**src/rtl/mux_pipe_sel_if.sv**
```systemverilog
// Bus bundle for mux_pipe_sel: channel bank, select/force controls and the registered result.
// in_valid_i qualifies the sample presented this cycle; hold_i=1 freezes every pipeline register and
// drops that cycle's sample; out_valid_o marks out_o/sel_err_o as carrying a valid sample. There is no ready.
interface mux_pipe_sel_if #(
    parameter int NUM_IN = 8,
    parameter int DATA_W = 1
);
    localparam int SEL_W = (NUM_IN <= 2) ? 1 : $clog2(NUM_IN);

    logic [NUM_IN*DATA_W-1:0] in_data_i;
    logic [SEL_W-1:0]         sel_i;
    logic                     force_i;
    logic                     in_valid_i;
    logic                     hold_i;
    logic [DATA_W-1:0]        out_o;
    logic                     out_valid_o;
    logic                     sel_err_o;

    modport master (
        output in_data_i, sel_i, force_i, in_valid_i, hold_i,
        input  out_o, out_valid_o, sel_err_o
    );

    modport slave (
        input  in_data_i, sel_i, force_i, in_valid_i, hold_i,
        output out_o, out_valid_o, sel_err_o
    );
endinterface

```
**src/rtl/mux_pipe_sel.sv**
```systemverilog
// Pipelined, registered N:1 selector with force override, valid qualifier, stall and out-of-range flag.
// The whole sample function is resolved before stage 0; later stages only delay {value, err, valid}.
module mux_pipe_sel #(
    parameter int                NUM_IN    = 8,
    parameter int                DATA_W    = 1,
    parameter int                STAGES    = 1,
    parameter logic [DATA_W-1:0] FORCE_VAL = '1
) (
    input logic           clk,
    input logic           rst,
    mux_pipe_sel_if.slave bus
);
    localparam int SEL_W = (NUM_IN <= 2) ? 1 : $clog2(NUM_IN);

    logic [DATA_W-1:0] sel_data;
    logic              sel_hit;
    logic [DATA_W-1:0] value_d;
    logic              err_d;

    logic [DATA_W-1:0] value_q [STAGES];
    logic [STAGES-1:0] err_q;
    logic [STAGES-1:0] valid_q;

    // Decoding by equality covers non-power-of-two NUM_IN: an unmatched select is the error case.
    always_comb begin
        sel_data = '0;
        sel_hit  = 1'b0;
        for (int i = 0; i < NUM_IN; i++) begin
            if (bus.sel_i == SEL_W'(i)) begin
                sel_hit  = 1'b1;
                sel_data = bus.in_data_i[i*DATA_W +: DATA_W];
            end
        end
    end

    always_comb begin
        value_d = '0;
        err_d   = 1'b0;
        if (bus.force_i) begin
            value_d = FORCE_VAL;
        end else if (sel_hit) begin
            value_d = sel_data;
        end else begin
            err_d = 1'b1;
        end
    end

    // Data is captured whatever in_valid_i says; only the valid bit follows it.
    always_ff @(posedge clk) begin
        if (rst) begin
            for (int s = 0; s < STAGES; s++) begin
                value_q[s] <= '0;
            end
            err_q   <= '0;
            valid_q <= '0;
        end else if (!bus.hold_i) begin
            value_q[0] <= value_d;
            err_q[0]   <= err_d;
            valid_q[0] <= bus.in_valid_i;
            for (int s = 1; s < STAGES; s++) begin
                value_q[s] <= value_q[s-1];
                err_q[s]   <= err_q[s-1];
                valid_q[s] <= valid_q[s-1];
            end
        end
    end

    assign bus.out_o       = value_q[STAGES-1];
    assign bus.out_valid_o = valid_q[STAGES-1];
    assign bus.sel_err_o   = err_q[STAGES-1];
endmodule
```
**src/flat_wrapper.sv**
```systemverilog
// flat-port wrapper written by rule: the top's interface ports become plain ports
module mux_pipe_sel_flat 
#(
    parameter int                NUM_IN    = 8,
    parameter int                DATA_W    = 1,
    parameter int                STAGES    = 1,
    parameter logic [DATA_W-1:0] FORCE_VAL = '1
)
  (clk, rst, bus_in_data_i, bus_sel_i, bus_force_i, bus_in_valid_i, bus_hold_i, bus_out_o, bus_out_valid_o, bus_sel_err_o);
  mux_pipe_sel_if #(.NUM_IN(NUM_IN), .DATA_W(DATA_W)) bus_i ();
  input logic clk;
  input logic rst;
  input wire logic [$bits(bus_i.in_data_i)-1:0] bus_in_data_i;
  input wire logic [$bits(bus_i.sel_i)-1:0] bus_sel_i;
  input wire logic [$bits(bus_i.force_i)-1:0] bus_force_i;
  input wire logic [$bits(bus_i.in_valid_i)-1:0] bus_in_valid_i;
  input wire logic [$bits(bus_i.hold_i)-1:0] bus_hold_i;
  output wire logic [$bits(bus_i.out_o)-1:0] bus_out_o;
  output wire logic [$bits(bus_i.out_valid_o)-1:0] bus_out_valid_o;
  output wire logic [$bits(bus_i.sel_err_o)-1:0] bus_sel_err_o;
  assign bus_i.in_data_i = bus_in_data_i;
  assign bus_i.sel_i = bus_sel_i;
  assign bus_i.force_i = bus_force_i;
  assign bus_i.in_valid_i = bus_in_valid_i;
  assign bus_i.hold_i = bus_hold_i;
  assign bus_out_o = bus_i.out_o;
  assign bus_out_valid_o = bus_i.out_valid_o;
  assign bus_sel_err_o = bus_i.sel_err_o;
  mux_pipe_sel #(.NUM_IN(NUM_IN), .DATA_W(DATA_W), .STAGES(STAGES), .FORCE_VAL(FORCE_VAL)) u_core (.clk(clk), .rst(rst), .bus(bus_i));
endmodule
```
**config.mk**
```make
export PLATFORM = asap7
export DESIGN_NAME = mux_pipe_sel_flat
export DESIGN_NICKNAME = d
export VERILOG_FILES = /design/src/rtl/mux_pipe_sel_if.sv /design/src/rtl/mux_pipe_sel.sv /design/src/flat_wrapper.sv
export SDC_FILE = /design/constraint.sdc
export NUM_CORES = 1
export LEC_CHECK = 0
export ABC_AREA = 1
export BUFFER_PORTS_ARGS = -buffer_cell BUFx2_ASAP7_75t_R
export CORE_AREA = 2.5 2.5 6.6 6.8
export CORNER = TC
export CTS_BUF_LIST = BUFx4_ASAP7_75t_R
export DETAILED_ROUTE_END_ITERATION = 7
export DIE_AREA = 0 0 9.1 9.3
export SLEW_MARGIN = 20
export SYNTH_ARGS = -nofsm -noshare
export SYNTH_HDL_FRONTEND = slang
export SYNTH_SLANG_ARGS = --single-unit
```
**constraint.sdc**
```tcl
# times in ps, capacitances in fF
create_clock -name clk -period 120 [get_ports clk]
set_clock_uncertainty 10 [all_clocks]
set_input_delay 24 -clock clk [delete_from_list [all_inputs] [get_ports clk]]
set_output_delay 24 -clock clk [all_outputs]
set_load 0.5 [all_outputs]
```
# ---- Word level (Yosys, flattened, before mapping)
# Memories as Yosys holds them, arrays and structs flattened.
# Cells that the tools add are included.
dict set report op_classes {
  reduce_logical 2
  muxes 27
  n_lt_le_gt_ge 0
  n_div 0
  n_eq_ne 7
  shift 0
  multipliers 0
  add_sub_neg 0
  bitwise_logic 0
}
# op count
set ops {}
lappend ops {{$mux 1} 27}
lappend ops {{$eq 3x3->1 const B} 4}
lappend ops {{$eq 3x2->1 const B} 2}
lappend ops {{$eq 3x1->1 const B} 1}
lappend ops {{$logic_not 3->1} 1}
lappend ops {{$reduce_or 1->1} 1}
dict set report totals {
  ram_bits 1
  ff_bits 2
  mem_count 1
  latchBits 0
  in_bits 16
  mem_bits_ro 0
}
# name words width read_ports rd_ports_with_merged_regs wr line
set memory_table {}
lappend memory_table {u_core.value_q 1 1 1 0 1 mux_pipe_sel.sv:20} ;# logic [DATA_W-1:0] value_q [STAGES];

# ---- Longest topological paths before layout
dict set report depth {
  depth_word 12
  mapped_depth 6
}

# ---- Worst setup path after synthesis
# No wires, ideal clock.
dict set report synth_path {
  path_type {input to register}
  start {input port bus_sel_i[0]}
  end {memory u_core.value_q[0]}
  setup_slack_ps -9.9
  stages 6
  required_time_ps 89.8
  setup_ps 20.2
  arrival_ps 99.7
  cell_sequence {INVx4 -> AND2x2 -> OAI21x1 -> OAI21x1 -> OAI21x1 -> NAND2x2}
}
dict set report synth_between {
  elab_chain_len 12
  word_cells_on_any_way 27
  cone_classes {eq/ne: 7; mux: 19; reduce/logical: 1}
}
# element line
set synth_lines {}
lappend synth_lines {{start, declared} flat_wrapper.sv:14} ;# input wire logic [$bits(bus_i.sel_i)-1:0] bus_sel_i;
lappend synth_lines {{$logic_not 3->1} mux_pipe_sel.sv:29} ;# if (bus.sel_i == SEL_W'(i)) begin
lappend synth_lines {{$mux 1 (8 in series)} mux_pipe_sel.sv:29}
lappend synth_lines {{$mux 1 (*)} mux_pipe_sel.sv:41} ;# end else if (sel_hit) begin
lappend synth_lines {{$mux 1 (*)} mux_pipe_sel.sv:39} ;# if (bus.force_i) begin
lappend synth_lines {{$mux 1 (no source line) (*)} n/a}
lappend synth_lines {{end, declared} mux_pipe_sel.sv:20}
# Every way passes the cells marked *; elsewhere a longest branch is shown, timed or not.

# ---- Final worst setup path
dict set report layout_path {
  start {register u_core.valid_q (netlist: u_core.bus.out_valid_o)}
  end {output port bus_out_valid_o}
}
# element line
set layout_lines {}
lappend layout_lines {{start, declared} mux_pipe_sel.sv:22} ;# logic [STAGES-1:0] valid_q;
lappend layout_lines {{start signal, assigned by index} mux_pipe_sel.sv:63} ;# valid_q[s] <= valid_q[s-1];
lappend layout_lines {{end, declared} flat_wrapper.sv:19} ;# output wire logic [$bits(bus_i.out_valid_o)-1:0] bus_out_valid_o;
# No word-level cell between the ends.

==> results.md <==
* Outcome: finished, violations left
* Failing checks: setup timing
* Fmax achieved at about 6400 MHz
* CP endpoint kind: primary output
* Maxcap violations at 0
* Antenna diodes at 0
* P&R area growth vs syn at 93.7%
* RSZ-0062 raised after global routing: true
* Worst min path class: in2reg
* GRT Residual Overflow at 0
* Fraction of layout cells with a size suffix above 1 at 56.6%
* Synth warn at 1
* Maximum vdd drop at 5750 uV
* Simple-Gate Fraction of Synth Area at approximately 28%
* Reg-to-reg critical path startpoint: u_core.value_q[0]$_DFFE_PP_
* Seq/Total Area, Yosys at a little under a fifth
* Final hold violations at 0
* Worst r2r path cells at 4
* DIE AREA at about 85 um2
* Vias in the first global route at around 310
* Setup violators final at 3
* First-pass detailed-route iteration total at 3
* Tcrit/Tclk final at 129%
* Worst Path Arrival at ~120 ps
* Row cnt at 15
* WS Path Type: reg2out
* Slew Viols, Final at 0
* WP depth at 2
* Largest stage delay, worst path at between 40 and 50 ps
* WP data required at approximately 86 ps
* Global-route wire length before repair at 151 um
* Buffers added on ports at 17
* Syn avg cell area at ~0.10 um2
* P_leak at between 4 and 5 nW
* Post-synthesis xor/xnor area fraction at 0%
* Final min period at roughly 160 ps
* Vias at ~300
* Initial Util at 19.6%
* Worst r2r dst: u_core.value_q[0]$_DFFE_PP_
* Die width at roughly 9.1 um
* CORE AREA at ~16 um2
* Drt via density at around 3.6
* Area of the multi-input gates at around 2.2 um2
* Largest net degree at the start of global routing at 6
* FF/Latch Area at 0.583 um2
* Syn Inst Count at 32
* Post-synthesis register bit count at 2
* Post-synth cell types at 15
* Setup TNS at -71.9 ps
* # IOs at 19
* Clock slew at reported path FFs at about 8.9 ps
* Total number of clock tree sinks at 2
* CP bufs+invs at 2
* Crit-path slowest cell: DFFHQNx1
* Worst-margin pin slew at 42.6 ps
* Worst Setup Start Kind: register
* Complex-gate fraction of the synthesized area at a little over a third
* Setup ws final at -35.3 ps
* RD Place Congestion at about 0.46
* CP Max Fanout at 2
* WL per Instance at between 1 and 1.5 um
* Setup slack, reg-to-reg at -2 ps
* # fillers at between 90 and 100
* Largest family of logic cells by synthesized area: compound AO/OA/AOI/OAI gates
* Top delay family on crit path: flip-flops
* Global Route Usage Sum at 1.61%
* Net count after synthesis at 48
* Crit path from: u_core.bus.out_valid_o$_SDFFE_PP0N_
* TritonCTS clock tree: done
* Pwr Density at 17800 nW/um2
* Clock Tree Buf Depth at 2
* Adder-Cell Fraction of Synth Area at 0%
* DRT Wirelength at 98 um
* Total power at approximately 0.11 mW
* Worst path cell trace: INVx1 -> BUFx3
* Root Buffer: BUFx4
* Nets at 71
* Worst setup endpoint: bus_out_valid_o
* Slew HR at ~87%
* 1st-iter DRT viols at 1
* Worst-skew pair later-pin latency at between 40 and 50 ps
* Post-Syn Area at ~3.2 um2
* Detail Route Antenna Nets at 0
* Htree depth at 1
* DIE HEIGHT at just over 9 um
* CTS Buf Count at 3
* Remaining DRCs at 0
* DP Wirelength at between 90 and 100 um
-- logic make-up after synthesis --
| family | count (synthesis) |
|---|---|
| buf+inv | 10 |
| other cells | 1 |
| compound gates | 10 |
| flops | 2 |
| simple gates | 9 |
-- registers in the layout, summed over array words and instances (netlist names) --
name                    cells
u_core.bus.out_valid_o      1
u_core.value_q              1
-- worst min-delay path by stage --
| stage | from | to | slack, ps | cells past startpoint |
|---|---|---|---|---|
| floorplan | bus_in_valid_i | u_core.bus.out_valid_o$_SDFFE_PP0N_ | 23 | 1 |
| global placement | bus_in_valid_i | u_core.bus.out_valid_o$_SDFFE_PP0N_ | 40 | 2 |
| detailed placement | bus_in_valid_i | u_core.bus.out_valid_o$_SDFFE_PP0N_ | 40 | 2 |
| CTS | rst | u_core.value_q[0]$_DFFE_PP_ | 3 | 4 |
| global route | rst | u_core.value_q[0]$_DFFE_PP_ | 4 | 4 |
| finish | rst | u_core.value_q[0]$_DFFE_PP_ | 3 | 4 |
-- metal layers --
layer	global-route usage (%)	share of wire [%]	vias up	wire [um]
M7	0	0	-	0
M6	0	0	0	0
M5	1.24	9.2	0	9
M4	3.37	34	7	33
M3	1.64	27	23	26
M2	2.29	31	131	30
M1	-	-	137	-
-- worst register-to-register path, stage by stage (launching register included) --
cell and delay, ps:
DFFHQNx1 46, INVx1 14, BUFx3 20, NAND2x2 10, NAND2x2 10
-- Yosys cell counts (all sizes together) --
| master | instances | area, um2 |
|---|---|---|
| AND2 | 3 | 0.321 |
| AO22 | 1 | 0.131 |
| AOI21 | 2 | 0.233 |
| BUF | 1 | 0.0729 |
| DFFHQN | 2 | 0.583 |
| INV | 9 | 0.452 |
| NAND2 | 3 | 0.321 |
| NOR2 | 3 | 0.262 |
| OA21 | 1 | 0.102 |
| OAI21 | 6 | 0.700 |
| TIELO | 1 | 0.0437 |
-- layout by cell type (no fill, tap or decap), drive strengths merged --
master,instances
BUF,22
INV,8
OAI21,6
NOR2,3
NAND2,3
AND2,3
AOI21,2
DFFHQN,2
AO22,1
OA21,1
CKINVDC,1
TIELO,1
-- per-stage QoR --
step | worst slack, ps | area, um2 | utilization, % | instances | hold WS, ps
2_1_floorplan | -6.40 | 3.63 | - | 32 | 23.1
3_5_place_dp | -59.1 | 5.67 | 34.6 | 78 | 40.2
4_1_cts | -35.8 | 6.24 | 38.0 | 83 | 2.83
3_3_place_gp | -58.4 | 5.67 | 34.6 | 78 | 40.1
6_report | -35.3 | 6.24 | 38.0 | 83 | 2.50
5_1_grt | -39.8 | 6.24 | 38.0 | 83 | 4.00
-- what timing repair did --
action	in CTS	in global routing
endpoints found under the hold margin	1	0
gates cloned	0	0
setup buffers	1	0
endpoints found under the setup margin	3	3
hold buffers	1	0
resized for setup	4	0
-- layout make-up --
type | count | area share (%)
Multi-Input combinational cell | 19 | 35.0
Timing Repair Buffer | 19 | 23.1
Tap cell | 30 | 14.0
Inverter | 9 | 12.9
Sequential cell | 2 | 9.35
Clock buffer | 3 | 4.91
Tie cell | 1 | 0.701
-- report_power, final --
group / internal [mW] / switching (mW) / leakage (nW) / total (mW)
sequential: 0.0216 / 0.000359 / 0.453 / 0.0220
clock: 0.0441 / 0.0103 / 0.358 / 0.0544
combinational: 0.0180 / 0.0166 / 3.86 / 0.0346
Power figures use the tool's default switching activity.
